File: src/rtl/taquito_order_queue.sv
// One-hot flavour order FIFO with ASCII code output and saturating per-flavour served counters.
// Flavour indices are stored, not codes; the code is looked up from the head entry.
module taquito_order_queue #(
  parameter int                    N_FLAV = 4,
  parameter int                    DEPTH  = 8,
  parameter int                    CNT_W  = 8,
  parameter logic [N_FLAV*8-1:0]   CODES  = {8'd68, 8'd70, 8'd80, 8'd67}
) (
  input  logic                      clk,
  input  logic                      rst_n,
  input  logic [N_FLAV-1:0]         sel,
  input  logic                      sel_valid,
  output logic                      sel_ready,
  output logic [7:0]                code_out,
  output logic                      code_valid,
  input  logic                      code_ready,
  output logic                      err,
  output logic [$clog2(DEPTH):0]    level,
  input  logic                      clr_counts,
  output logic [N_FLAV*CNT_W-1:0]   count
);

  localparam int IDX_W = $clog2(N_FLAV);
  localparam int PTR_W = $clog2(DEPTH);
  localparam int LVL_W = PTR_W + 1;
  localparam logic [N_FLAV-1:0] SEL_ONE = 1;

  logic [IDX_W-1:0] mem [DEPTH];
  logic [PTR_W-1:0] wr_ptr;
  logic [PTR_W-1:0] rd_ptr;
  logic [LVL_W-1:0] lvl;
  logic [CNT_W-1:0] cnt [N_FLAV];

  logic             onehot;
  logic [IDX_W-1:0] sel_idx;
  logic [IDX_W-1:0] head;
  logic             push;
  logic             pop;
  logic             wr_en;

  assign sel_ready  = (lvl != LVL_W'(DEPTH));
  assign code_valid = (lvl != '0);
  assign level      = lvl;
  assign push       = sel_valid & sel_ready;
  assign pop        = code_valid & code_ready;
  assign wr_en      = push & onehot;
  assign head       = mem[rd_ptr];

  // x & (x-1) clears the lowest set bit; zero result with x!=0 means exactly one bit set
  always_comb begin
    onehot  = (sel != '0) && ((sel & (sel - SEL_ONE)) == '0);
    sel_idx = '0;
    for (int i = 0; i < N_FLAV; i++) begin
      if (sel[i]) sel_idx = IDX_W'(i);
    end
  end

  always_comb begin
    code_out = 8'h00;
    if (code_valid) begin
      for (int i = 0; i < N_FLAV; i++) begin
        if (head == IDX_W'(i)) code_out = CODES[8*i +: 8];
      end
    end
  end

  always_ff @(posedge clk) begin
    if (wr_en) mem[wr_ptr] <= sel_idx;
  end

  always_ff @(posedge clk or negedge rst_n) begin
    if (!rst_n) begin
      wr_ptr <= '0;
      rd_ptr <= '0;
      lvl    <= '0;
      err    <= 1'b0;
    end else begin
      err <= push & ~onehot;
      if (wr_en) wr_ptr <= wr_ptr + PTR_W'(1);
      if (pop)   rd_ptr <= rd_ptr + PTR_W'(1);
      case ({wr_en, pop})
        2'b10:   lvl <= lvl + LVL_W'(1);
        2'b01:   lvl <= lvl - LVL_W'(1);
        default: lvl <= lvl;
      endcase
    end
  end

  // Clear wins over a same-cycle pop increment
  always_ff @(posedge clk or negedge rst_n) begin
    if (!rst_n) begin
      for (int i = 0; i < N_FLAV; i++) cnt[i] <= '0;
    end else if (clr_counts) begin
      for (int i = 0; i < N_FLAV; i++) cnt[i] <= '0;
    end else begin
      for (int i = 0; i < N_FLAV; i++) begin
        if (pop && (head == IDX_W'(i)) && (cnt[i] != '1)) cnt[i] <= cnt[i] + CNT_W'(1);
      end
    end
  end

  for (genvar g = 0; g < N_FLAV; g++) begin : g_count
    assign count[CNT_W*g +: CNT_W] = cnt[g];
  end

endmodule
File: config.mk
export PLATFORM = asap7
export DESIGN_NAME = taquito_order_queue
export DESIGN_NICKNAME = d
export VERILOG_FILES = /design/src/rtl/taquito_order_queue.sv
export SDC_FILE = /design/constraint.sdc
export NUM_CORES = 1
export LEC_CHECK = 0
export ABC_AREA = 0
export BUFFER_PORTS_ARGS = -buffer_cell BUFx2_ASAP7_75t_R
export CAP_MARGIN = 0
export CELL_PAD_IN_SITES_DETAIL_PLACEMENT = 0
export CELL_PAD_IN_SITES_GLOBAL_PLACEMENT = 1
export CORE_ASPECT_RATIO = 1.75
export CORE_UTILIZATION = 45
export CORNER = BC
export DETAILED_ROUTE_END_ITERATION = 7
export HOLD_SLACK_MARGIN = 6.0
export PLACE_DENSITY_LB_ADDON = 0.1
export SYNTH_ARGS = -nofsm -noshare
export SYNTH_HDL_FRONTEND = slang
export SYNTH_SLANG_ARGS = --single-unit
File: constraint.sdc
# times in ps, capacitances in fF
create_clock -name clk -period 430 [get_ports clk]
set_input_delay 64.5 -clock clk [delete_from_list [all_inputs] [get_ports clk]]
set_output_delay 64.5 -clock clk [all_outputs]
set_load 0.5 [all_outputs]
# == Yosys cells after proc, flatten, opt, wreduce, memory -nomap -nowiden ==
# Memory sizes are Yosys's and may differ from the RTL's.
# Cells that the tools add are included.
# word_totals
register_bits,43
out_inout_bits,47
inputBits,9
ram_bits,16
wordCells,68
memories,1
# mem_list
memory,depth,word_bits,rd,rd_clocked_by_memory_dff,wr,line_no,text
mem,8,2,1,0,1,28,logic [IDX_W-1:0] mem [DEPTH];
# classes
bitwise,6
reduce_logical,18
n_mux,16
n_eq_ne,10
add_sub_neg,9
# op_table
operator,count
8-bit two-way mux,8
"8-bit by 1-bit adder with 8-bit output, second input constant",4
32-bit two-way mux,1
"8-bit != test, second input constant",4
2-bit nonzero test,5
1-bit logical AND,9
4-bit one-hot mux with 2 select lines,1
4-bit nonzero test,2
"4-bit by 1-bit subtractor with 4-bit output, second input constant",2
7-bit two-way mux,1
"3-bit by 1-bit adder with 3-bit output, second input constant",2
"2-bit equality test, second input constant",3
"4-bit by 1-bit adder with 4-bit output, second input constant",1
1-bit bitwise AND,4
4-bit bitwise AND,1
"2-bit by 1-bit equality test with 1-bit output, second input constant",2
4-bit logical NOT,1
2-bit two-way mux,2
"4-bit != test, second input constant",1
1-bit two-way mux,3
2-bit logical NOT,1
1-bit NOT,1

# == Logic depth before layout (Yosys ltp) ==
# Gate-level depths: netlist of the first run.
# logic_depth
depth_word,7
mapped_depth,10
depth_no_buf,8

# == Least setup slack after synthesis of the first run ==
# Ideal clock, no wire load.
# synth_path
path_type,input port to flip-flop
from,in sel[2]
to,reg lvl[2] (netlist: level[2])
required_ps,415.3
path_slack_ps,167.4
setup_time_ps,14.7
n_path_buf,1
t_arrival_ps,247.9
path_stages,9
cell_sequence,OR2x2 -> OR3x1 -> AO221x1 -> BUFx3 -> AND2x2 -> FAx1 -> AND3x1 -> AO21x1 -> XNOR2x2
# synth_via
elab_chain_len,7
elab_cells_between_ends,10
classes_between,add/sub: 1; eq/ne: 2; mux: 1; bitwise: 2; reduce/logical: 4
# synth_lines
element,line_no,text
from (decl),11,"input logic [N_FLAV-1:0] sel,"
4-bit by 1-bit subtractor with 4-bit output,51,onehot = (sel != '0) && ((sel & (sel - SEL_ONE)) == '0);
4-bit bitwise AND,51,
4-bit logical NOT,51,
1-bit logical AND *,51,
1-bit bitwise AND *,46,assign wr_en = push & onehot;
2-bit by 1-bit equality test with 1-bit output or 2-bit equality test (tied branches),81,"case ({wr_en, pop})"
4-bit one-hot mux with 2 select lines or 2-bit nonzero test (tied branches),--,
to (signal assigned),82,2'b10: lvl <= lvl + LVL_W'(1);
to (signal assigned),83,2'b01: lvl <= lvl - LVL_W'(1);
to (signal assigned),84,default: lvl <= lvl;
to (decl),31,logic [LVL_W-1:0] lvl;
# Every way passes the cells marked *; elsewhere a longest branch is shown, timed or not.
# A chain may end at the register's enable or synchronous reset.

# == Worst setup path in the final report of the first run ==
# layout_path
from,reg rd_ptr[0]
to,out code_out[0]
# layout_via
elab_chain_len,7
elab_cells_between_ends,10
classes_between,eq/ne: 3; mux: 5; reduce/logical: 1; memory: 1
# layout_lines
element,line_no,text
from (decl),30,logic [PTR_W-1:0] rd_ptr;
from (signal assigned),80,if (pop) rd_ptr <= rd_ptr + PTR_W'(1);
memory read 8 x 2 bit *,--,
2-bit logical NOT,62,if (head == IDX_W'(i)) code_out = CODES[8*i +: 8];
7-bit two-way mux,62,
8-bit two-way mux (2 in series),62,
8-bit two-way mux *,62,
8-bit two-way mux *,60,if (code_valid) begin
to (decl),14,"output logic [7:0] code_out,"
# Marks and branches as above.

==> results.py, run 1 <==
metrics = {
    "drt": {
        "m2Wirelength_um": 330,
        "drt_iter0_drc": 48,
        "viasPerCell": 6.31,
        "first_pass_iters": 2,
        "drc": 0,
        "vias": 3620,
        "ant_nets": 0,
        "m3_length_um": 591,
        "wl_m4_um": 60,
        "wl_per_cell_um": 1.78,
        "wirelength_mm": 1.02,
    },
    "grt": {
        "grt_pass1_vias": 3523,
        "grt_overflow": 0,
        "grt_pass1_wl_mm": 1.67,
        "grt_max_degree": 44,
        "grt.total_usage_pct": 7.97,
    },
    "synth": {
        "ys.flop_type": "DFFASRHQNx1",
        "ys_async_sr_fraction_pct": 72.9,
        "ys_types": 42,
        "netlist_instances": 379,
        "synth_seq_cells": 59,
        "ys_seq_area_share_pct": 40.1,
        "syn_area_per_cell_um2": 0.138,
        "netlist_area_um2": 52.3,
        "yosys_warnings": 1,
    },
    "final_layout": {
        "n_fill_cell": 665,
        "n_antenna_cell": 0,
        "final_core_util_pct": 52.9,
        "final_nets": 475,
        "syn2layout_area_growth_pct": 15.1,
        "drive_above_1_share_pct": 30.2,
        "postLayoutCellArea_um2": 60.2,
        "fin_cells": 574,
    },
    "place": {
        "placed_area_um2": 58.6,
        "pre_cts_ws_ps": 129,
        "hpwl_um": 795,
        "place_congestion": 0.561,
        "port-buffer-count": 52,
        "dp.cells": 558,
    },
    "clock_network": {
        "cts.sinks": 59,
        "clk_latency_ps": 46,
        "cts_max_level": 3,
        "cts_tree": "built",
        "path_clk_slew_ps": 15,
        "cts_made_buffers": 9,
        "hold_buffers": 0,
        "post_cts_resized": 0,
        "cts.path.max_buffers": 2,
        "clock-root-buffer": "BUFx4",
        "postCtsSetupBuffers": 0,
    },
    "floorplanning": {
        "die_h_um": 16.3,
        "fp-row-count": 52,
        "core_area_um2": 114,
        "die_x_um": 10.1,
        "io_pins": 56,
        "initial_core_util_pct": 46.0,
        "dieArea_um2": 165,
    },
    "sta": {
        "finalMaxSlewViolations": 0,
        "maxSlewHeadroom_pct": 53.0,
        "tightest_slew_ps": 150,
        "post-route-min-period_ps": 349,
        "hold_violations": 0,
        "whs_ps": 30.1,
        "finClkSkew_ps": 3.08,
        "fin_crit_sh_pct": 81.1,
        "setup-tns-final_ps": 0,
        "rsz0062_at_grt": "false",
        "finalSetupViolCount": 0,
        "fin_ws_ps": 81.5,
        "fmax_mhz": 2870,
    },
    "worst_setup_path": {
        "critPathTopFamily": "simple AND/OR/NAND/NOR gates",
        "cp.arrival_ps": 284,
        "required_ps": 366,
        "path_class": "flip-flop to primary output",
        "crit_buf_inv": 1,
        "cp-end-kind": "primary output",
        "crit_fanout": 16,
        "start_kind": "flip-flop",
        "path_cells": "NAND2x1, OA211x2, OR3x1, NAND2x1, AND3x1, BUFx2",
        "crit_top_cell": "NAND2x1",
        "critical_path.max_stage_delay_ps": 83,
        "cp_slowest_cell": "DFFASRHQNx1",
    },
    "worst_hold_path": {
        "hold_path_class": "input port to flip-flop",
    },
    "power_and_ir_drop": {
        "p_leak_nw": 29.8,
        "power.total_uw": 884,
        "peakVddDrop_uv": 3810,
        "power.density_mw_per_mm2": 14700,
    },
    "run_status": {
        "status": "completed",
    },
    "run": {
        "drv_cap": 0,
    },
}
[Yosys cell counts, drive strengths merged (8+ instances only)]
library cell  number  area (um2)
AO21              18        1.60
OAI21             19        2.22
NAND2             24        2.10
OA21              23        2.35
AOI21             12        1.40
NOR2              18        1.57
OA211             16        1.87
XNOR2              9        1.44
DFFHQN            16        4.67
OR3               26        2.30
AND3              12        1.09
OR4               16        1.65
INV               56        2.46
AND2               8       0.875
DFFASRHQN         43        16.3
BUF               21        2.38
[worst paths after layout]
| path | startpoint | end | slack, ps | depth (start not counted) |
|---|---|---|---|---|
| max | rd_ptr[0] | code_out[0] | 81 | 6 |
| max in group asynchronous | rst_n | count[6] | 352 | 1 |
| max reg2reg | rd_ptr[0] | count[28] | 137 | 6 |
| min reg2reg | count[7] | count[7] | 42 | 1 |
| min in group asynchronous | rst_n | count[27] | 44 | 1 |
| min | sel_valid | err | 30 | 2 |
[layout by cell type, fill, tap and decap left out, types with 2 or more instances in the layout]
cell | Yosys | routed
AND2x4 | 3 | 3
AND4x1 | 4 | 4
INVx1 | 55 | 58
AOI211x1 | 7 | 7
DFFHQNx1 | 16 | 16
BUFx4 | 0 | 9
AND5x1 | 2 | 2
OR3x1 | 24 | 24
AND2x2 | 5 | 5
AO211x2 | 2 | 2
AO21x1 | 16 | 16
NOR3x1 | 4 | 4
TIEHIx1 | 1 | 43
OR3x2 | 2 | 2
AO21x2 | 2 | 2
XNOR2x2 | 9 | 9
OR4x1 | 15 | 15
NAND2x1 | 24 | 24
DFFASRHQNx1 | 43 | 43
AND3x1 | 9 | 9
AND3x2 | 3 | 3
OA21x2 | 23 | 23
BUFx2 | 9 | 53
AOI21x1 | 12 | 12
OAI21x1 | 19 | 19
NOR2x1 | 18 | 18
AO31x2 | 2 | 2
TIELOx1 | 1 | 3
OR5x1 | 7 | 7
OA211x2 | 16 | 16
OR2x2 | 6 | 6
[state kept, by name, summed over array words and instances, names as in the netlist]
name    cells
count      32
wr_ptr      3
rd_ptr      3
mem        16
err         1
level       4
[layer usage]
metal	GRT usage, %	share of wire, %
M2	14.8	32
M3	18.7	58
M4	2.12	5.9
M5	2.64	3.8
M6	0	0
M7	0	0
[cells by family after synthesis]
logic type | synth area share [%]
other | 0.167
adders and majority gates | 0.391
buffers and inverters | 9.26
and+or+nand+nor | 24.5
DFF | 40.1
xor gates and xnor gates | 2.76
AOI/OAI and AO/OA | 22.8
[where the power goes]
group          switching (mW)  internal (mW)  leakage [nW]
Clock                  0.0741         0.0766          1.14
Sequential             0.0655          0.244          6.70
Combinational           0.226          0.198          22.0
Total                   0.366          0.519          29.8
[final cells by class]
type / count / area [um2] / share of cell area [%]
clock buffer: 12 / 1.34 / 2.23
clock inverter: 4 / 0.204 / 0.339
tie: 46 / 2.01 / 3.34
timing repair buffer: 52 / 3.79 / 6.30
tap: 104 / 3.03 / 5.04
multi-input combinational: 241 / 26.4 / 43.8
sequential: 59 / 21.0 / 34.8
inverter: 56 / 2.46 / 4.09
Note: power is estimated with default switching activity, not from simulation.
==> inputs of run 2 (changes only) <==
--- a/config.mk
+++ b/config.mk
@@ -11,7 +11,7 @@
 export CELL_PAD_IN_SITES_DETAIL_PLACEMENT = 0
 export CELL_PAD_IN_SITES_GLOBAL_PLACEMENT = 1
 export CORE_ASPECT_RATIO = 1.75
-export CORE_UTILIZATION = 45
+export CORE_UTILIZATION = 42
 export CORNER = BC
 export DETAILED_ROUTE_END_ITERATION = 7
 export HOLD_SLACK_MARGIN = 6.0
==> constraint.sdc (replaced) <==
# times in ps, capacitances in fF
create_clock -name clk -period 290 [get_ports clk]
set_input_delay 43.5 -clock clk [delete_from_list [all_inputs] [get_ports clk]]
set_output_delay 43.5 -clock clk [all_outputs]
set_load 0.5 [all_outputs]
==> results.py, run 2 (same netlist as run 1, synthesis figures left out) <==
metrics = {
    "worst_setup_path": {
        "regToRegSetupSlack_ps": 49,
        "crit_buf_inv": 3,
        "cp-end-kind": "primary output",
        "r2r_start": "rd_ptr[0]",
        "path_cells": "BUFx4f, NAND2x1, OA211x2, OR3x1, BUFx3, AND3x1, BUFx2",
        "crit_cells": 7,
        "crit_start": "rd_ptr[0]",
        "path_class": "flip-flop to primary output",
        "crit_fanout": 16,
        "cp.arrival_ps": 234,
        "worstReg2RegEnd": "count[28]",
        "critical_path.max_stage_delay_ps": 42,
        "reg2reg_depth": 8,
        "cp_slowest_cell": "DFFASRHQNx1",
        "required_ps": 247,
        "critPathTopFamily": "buffers and inverters",
        "start_kind": "flip-flop",
        "worstSetupEndpoint": "code_out[2]",
    },
    "final_layout": {
        "drive_above_1_share_pct": 32.8,
        "final_cell_mix": "INVx1 (54), BUFx2 (54), DFFASRHQNx1 (43), TIEHIx1 (43)",
        "final_core_util_pct": 50.6,
        "largest_reg_flops": 32,
        "syn2layout_area_growth_pct": 18.2,
        "n_fill_cell": 677,
        "final_nets": 484,
        "n_antenna_cell": 0,
    },
    "grt": {
        "grt_pass1_vias": 3569,
        "grt_overflow": 0,
        "use_m4_pct": 2.09,
        "use_m3_pct": 19.2,
        "top_usage_layer": "M3",
        "grt.total_usage_pct": 7.78,
        "grt_use_m2_pct": 13.3,
        "grt_max_degree": 44,
        "grt_pass1_wl_mm": 1.73,
    },
    "floorplanning": {
        "initial_core_util_pct": 42.8,
        "fp-row-count": 54,
        "core_area_um2": 122,
        "die_h_um": 16.8,
        "dieArea_um2": 175,
        "io_pins": 56,
        "die_x_um": 10.4,
    },
    "worst_hold_path": {
        "hold_depth": 3,
        "hold_path_class": "input port to flip-flop",
    },
    "place": {
        "place_congestion": 0.533,
        "port-buffer-count": 52,
        "hpwl_um": 842,
        "pre_cts_ws_ps": 44.4,
    },
    "clock_network": {
        "clock-root-buffer": "BUFx4",
        "cts_made_buffers": 9,
        "cts_max_level": 3,
        "cts_tree": "built",
        "clk_latency_ps": 46,
        "cts.path.max_buffers": 2,
        "cts.sinks": 59,
        "path_clk_slew_ps": 15,
    },
    "sta": {
        "hold_violations": 0,
        "fmax_mhz": 3600,
        "tightest_slew_ps": 150,
        "whs_ps": 20.3,
        "fin_crit_sh_pct": 95.7,
        "finalMaxSlewViolations": 0,
        "setup-tns-final_ps": 0,
        "finClkSkew_ps": 2.46,
        "fin_ws_ps": 12.4,
        "post-route-min-period_ps": 278,
        "maxSlewHeadroom_pct": 53.2,
        "rsz0062_at_grt": "false",
        "finalSetupViolCount": 0,
    },
    "drt": {
        "wirelength_mm": 1.08,
        "m2Wirelength_um": 336,
        "wl_m4_um": 56,
        "vias": 3724,
        "ant_nets": 0,
        "drt_iter0_drc": 50,
        "wl_per_cell_um": 1.85,
        "m3_length_um": 652,
        "drc": 0,
        "first_pass_iters": 4,
        "viasPerCell": 6.34,
    },
    "run": {
        "drv_cap": 0,
    },
    "power_and_ir_drop": {
        "peakVddDrop_uv": 5390,
        "p_sw_uw": 567,
        "pwr-share-comb_pct": 47.8,
        "swShare_pct": 39.9,
        "p_int_uw": 856,
        "power.density_mw_per_mm2": 23000,
        "clkPwrFrac_pct": 20.4,
        "pwr-share-seq_pct": 31.7,
        "p_leak_nw": 31.4,
    },
    "run_status": {
        "status": "completed",
    },
}
run 2: cell count changes in the layout (fill, tap and decap cells not counted), sizes merged:
cell and delta:
INV -2, BUF +11
run 2: how the worst min path moves through the flow:
stage / startpoint / slack [ps] / endpoint
6_report: sel_valid / 20 / err
3_5_place_dp: count[23] / 43 / count[22]
4_1_cts: sel_valid / 6 / err
3_3_place_gp: count[23] / 42 / count[22]
2_1_floorplan: rst_n / 27 / count[0]
5_1_grt: sel_valid / 18 / err
run 2: power by group through the flow:
stage	combinational, mW	clock (mW)	sequential [mW]
final	0.681	0.291	0.452
after detailed placement	0.671	0	0.460
after global routing	0.710	0.304	0.458
after global placement	0.668	0	0.459
after CTS	0.673	0.295	0.452
after floorplan	0.638	0	0.440
run 2: tightest hold or removal path: stages:
cell and delay [ps]:
BUFx2 10, BUFx2 13, AND4x1 11
run 2: routing by layer:
metal / vias to the layer above / part of all wire (%)
M4: 49 / 5.2
M7: - / 0
M2: 2076 / 31
M1: 1448 / -
M6: 0 / 0
M3: 151 / 60
M5: 0 / 3.5
run 2: final cells by class:
type / instances / area (um2) / area share [%]
Multi-Input combinational cell: 241 / 26.4 / 42.8
Sequential cell: 59 / 21.0 / 33.9
Timing Repair Buffer: 61 / 4.65 / 7.53
Tap cell: 108 / 3.15 / 5.10
Inverter: 56 / 2.48 / 4.01
Tie cell: 46 / 2.01 / 3.26
Clock buffer: 14 / 1.92 / 3.12
Clock inverter: 2 / 0.146 / 0.236
run 2: timing repair:
item                       CTS  global route
hold endpoints to repair     0             1
resized for setup            0             4
setup endpoints to repair    0             4
hold buffers                 0             1
setup buffers                0             1
run 2: stage by stage:
step	cell area, um2	total power, mW	cells
6_report	61.8	1.42	587
5_1_grt	61.8	1.47	587
4_1_cts	61.5	1.42	585
3_5_place_dp	59.4	1.13	569
3_3_place_gp	59.4	1.13	569
2_1_floorplan	54.2	1.08	423
==> inputs of run 3 (changes only) <==
--- a/config.mk
+++ b/config.mk
@@ -5,14 +5,14 @@
 export SDC_FILE = /design/constraint.sdc
 export NUM_CORES = 1
 export LEC_CHECK = 0
-export ABC_AREA = 0
+export ABC_AREA = 1
 export BUFFER_PORTS_ARGS = -buffer_cell BUFx2_ASAP7_75t_R
 export CAP_MARGIN = 0
 export CELL_PAD_IN_SITES_DETAIL_PLACEMENT = 0
 export CELL_PAD_IN_SITES_GLOBAL_PLACEMENT = 1
-export CORE_ASPECT_RATIO = 1.75
 export CORE_UTILIZATION = 42
 export CORNER = BC
+export CTS_BUF_LIST = BUFx4_ASAP7_75t_R BUFx8_ASAP7_75t_R BUFx16f_ASAP7_75t_R
 export DETAILED_ROUTE_END_ITERATION = 7
 export HOLD_SLACK_MARGIN = 6.0
 export PLACE_DENSITY_LB_ADDON = 0.1
==> results.py, run 3 <==
metrics = {
    "run_status": {
        "status": "completed",
    },
    "sta": {
        "maxSlewHeadroom_pct": 47.4,
        "finalSetupViolCount": 0,
        "tightest_slew_ps": 168,
        "hold_violations": 0,
        "post-route-min-period_ps": 279,
        "setup-tns-final_ps": 0,
        "finClkSkew_ps": 3.18,
        "fmax_mhz": 3580,
        "rsz0062_at_grt": "false",
        "whs_ps": 21.3,
        "finalMaxSlewViolations": 0,
        "fin_ws_ps": 10.5,
        "fin_crit_sh_pct": 96.4,
    },
    "run": {
        "drv_cap": 0,
    },
    "synth": {
        "netlist_top_cells_count": "NAND2x1 (135), INVx1 (75), NOR2x1 (58), DFFASRHQNx1 (43), OAI21x1 (27)",
        "ys_types": 28,
        "ys_async_sr_fraction_pct": 72.9,
        "ys.flop_type": "DFFASRHQNx1",
        "yosys_warnings": 1,
        "ys_top_cells_by_area": "DFFASRHQNx1 (27%), NAND2x1 (19%), NOR2x1 (8.3%)",
        "synth_seq_cells": 59,
        "synth_top_area_cell": "DFFASRHQNx1",
        "ys_seq_area_share_pct": 34.3,
        "netlist_area_um2": 61.1,
        "yosysTopAreaCellShare_pct": 26.7,
        "netlist_instances": 503,
        "synth_most_common_cell": "NAND2x1",
        "syn_area_per_cell_um2": 0.121,
    },
    "clock_network": {
        "cts.sinks": 59,
        "clock-root-buffer": "BUFx4",
        "cts_made_buffers": 9,
        "cts_tree": "built",
        "cts_max_level": 3,
        "clk_latency_ps": 47,
        "path_clk_slew_ps": 16,
        "cts.path.max_buffers": 2,
    },
    "final_layout": {
        "postLayoutCellArea_um2": 71.0,
        "largest_reg_flops": 32,
        "n_fill_cell": 817,
        "final_nets": 619,
        "drive_above_1_share_pct": 22.5,
        "final_common_cell": "NAND2x1",
        "final_cell_mix": "NAND2x1 (135), INVx1 (74), NOR2x1 (58), BUFx2 (52)",
        "n_antenna_cell": 0,
        "fin_cells": 702,
        "syn2layout_area_growth_pct": 16.3,
        "final_core_util_pct": 49.9,
    },
    "worst_setup_path": {
        "critical_path.max_stage_delay_ps": 43,
        "path_cells": "BUFx6f, INVx5, NOR2x1, NAND2x1, NAND2x2, NOR2x2, NOR2x2, NAND2x2, NOR2x1, BUFx2",
        "crit_fanout": 15,
        "required_ps": 247,
        "cp.arrival_ps": 236,
        "path_class": "flip-flop to primary output",
        "start_kind": "flip-flop",
        "r2r_start": "count[16]",
        "cp_slowest_cell": "DFFASRHQNx1",
        "reg2reg_depth": 10,
        "cp-end-kind": "primary output",
        "worstReg2RegEnd": "count[20]",
        "regToRegSetupSlack_ps": 44,
        "worstSetupEndpoint": "code_out[4]",
        "crit_start": "rd_ptr[0]",
    },
    "drt": {
        "wl_per_cell_um": 1.61,
        "viasPerCell": 5.94,
        "vias": 4173,
        "m2Wirelength_um": 449,
        "m3_length_um": 576,
        "first_pass_iters": 3,
        "wl_m4_um": 54,
        "drc": 0,
        "drt_iter0_drc": 33,
        "wirelength_mm": 1.13,
        "ant_nets": 0,
    },
    "floorplanning": {
        "core_area_um2": 142,
        "fp-row-count": 44,
        "dieArea_um2": 198,
        "io_pins": 56,
        "die_h_um": 14.1,
        "initial_core_util_pct": 42.9,
        "die_x_um": 14.1,
    },
    "grt": {
        "grt.total_usage_pct": 7.29,
        "grt_overflow": 0,
        "grt_pass1_vias": 3871,
        "grt_max_degree": 44,
        "grt_pass1_wl_mm": 1.83,
    },
    "worst_hold_path": {
        "hold_path_class": "input port to flip-flop",
        "hold_depth": 3,
    },
    "power_and_ir_drop": {
        "power.density_mw_per_mm2": 23100,
        "power.total_mw": 1.64,
        "p_leak_nw": 37.9,
        "peakVddDrop_uv": 4440,
    },
    "place": {
        "hpwl_um": 861,
        "port-buffer-count": 52,
        "placed_area_um2": 68.2,
        "place_congestion": 0.527,
        "pre_cts_ws_ps": 42.1,
        "dp.cells": 675,
    },
}
## run 3: how the worst min path moves through the flow
stage | from | endpoint | slack (ps)
finish | sel[3] | mem[7][1] | 21
global route | sel[3] | mem[7][1] | 20
CTS | sel[3] | mem[3][1] | 20
detailed placement | count[7] | count[7] | 45
global placement | count[7] | count[7] | 45
floorplan | rst_n | count[0] | 27
## run 3: area by class of cell
type	instances	area, um2	share of cell area (%)
multi-input combinational	340	34.6	48.6
sequential	59	21.0	29.5
timing repair buffer	67	5.22	7.35
inverter	86	3.99	5.62
tap	88	2.57	3.61
tie	46	2.01	2.83
clock buffer	12	1.44	2.03
clock inverter	4	0.277	0.390
## run 3: power by group
part	internal, mW	switching [mW]	total, mW
Clock	0.126	0.118	0.244
Sequential	0.392	0.104	0.496
Combinational	0.370	0.528	0.898
## run 3: worst max-delay path, delay by kind of cell, from the launching register on
family	cells	cell delay [ps]
DFF	1	43
buffers and inverters	3	49
and+or+nand+nor	7	92
## run 3: routing by layer
metal  share of wire [%]  vias to the layer above  GRT usage [%]
M2                    40                     2300           15.6
M3                    51                      139           15.1
M1                     -                     1687              -
M7                     0                        -              0
M4                   4.8                       47           1.86
M5                   4.2                        0           2.98
M6                     0                        0              0
## run 3: cell families after synthesis
group	synth area share (%)
and+or+nand+nor	39.4
DFF	34.3
AOI/OAI and AO/OA	12.1
other	0.143
xor gates and xnor gates	4.73
adders and majority gates	0.334
buffers and inverters	8.97
## run 3: what timing repair did
action	CTS	global route
pin swaps	0	2
gates resized for setup	1	3
cloned	0	0
setup buffers	2	9
endpoints found under the setup margin	2	2
hold buffers	0	0
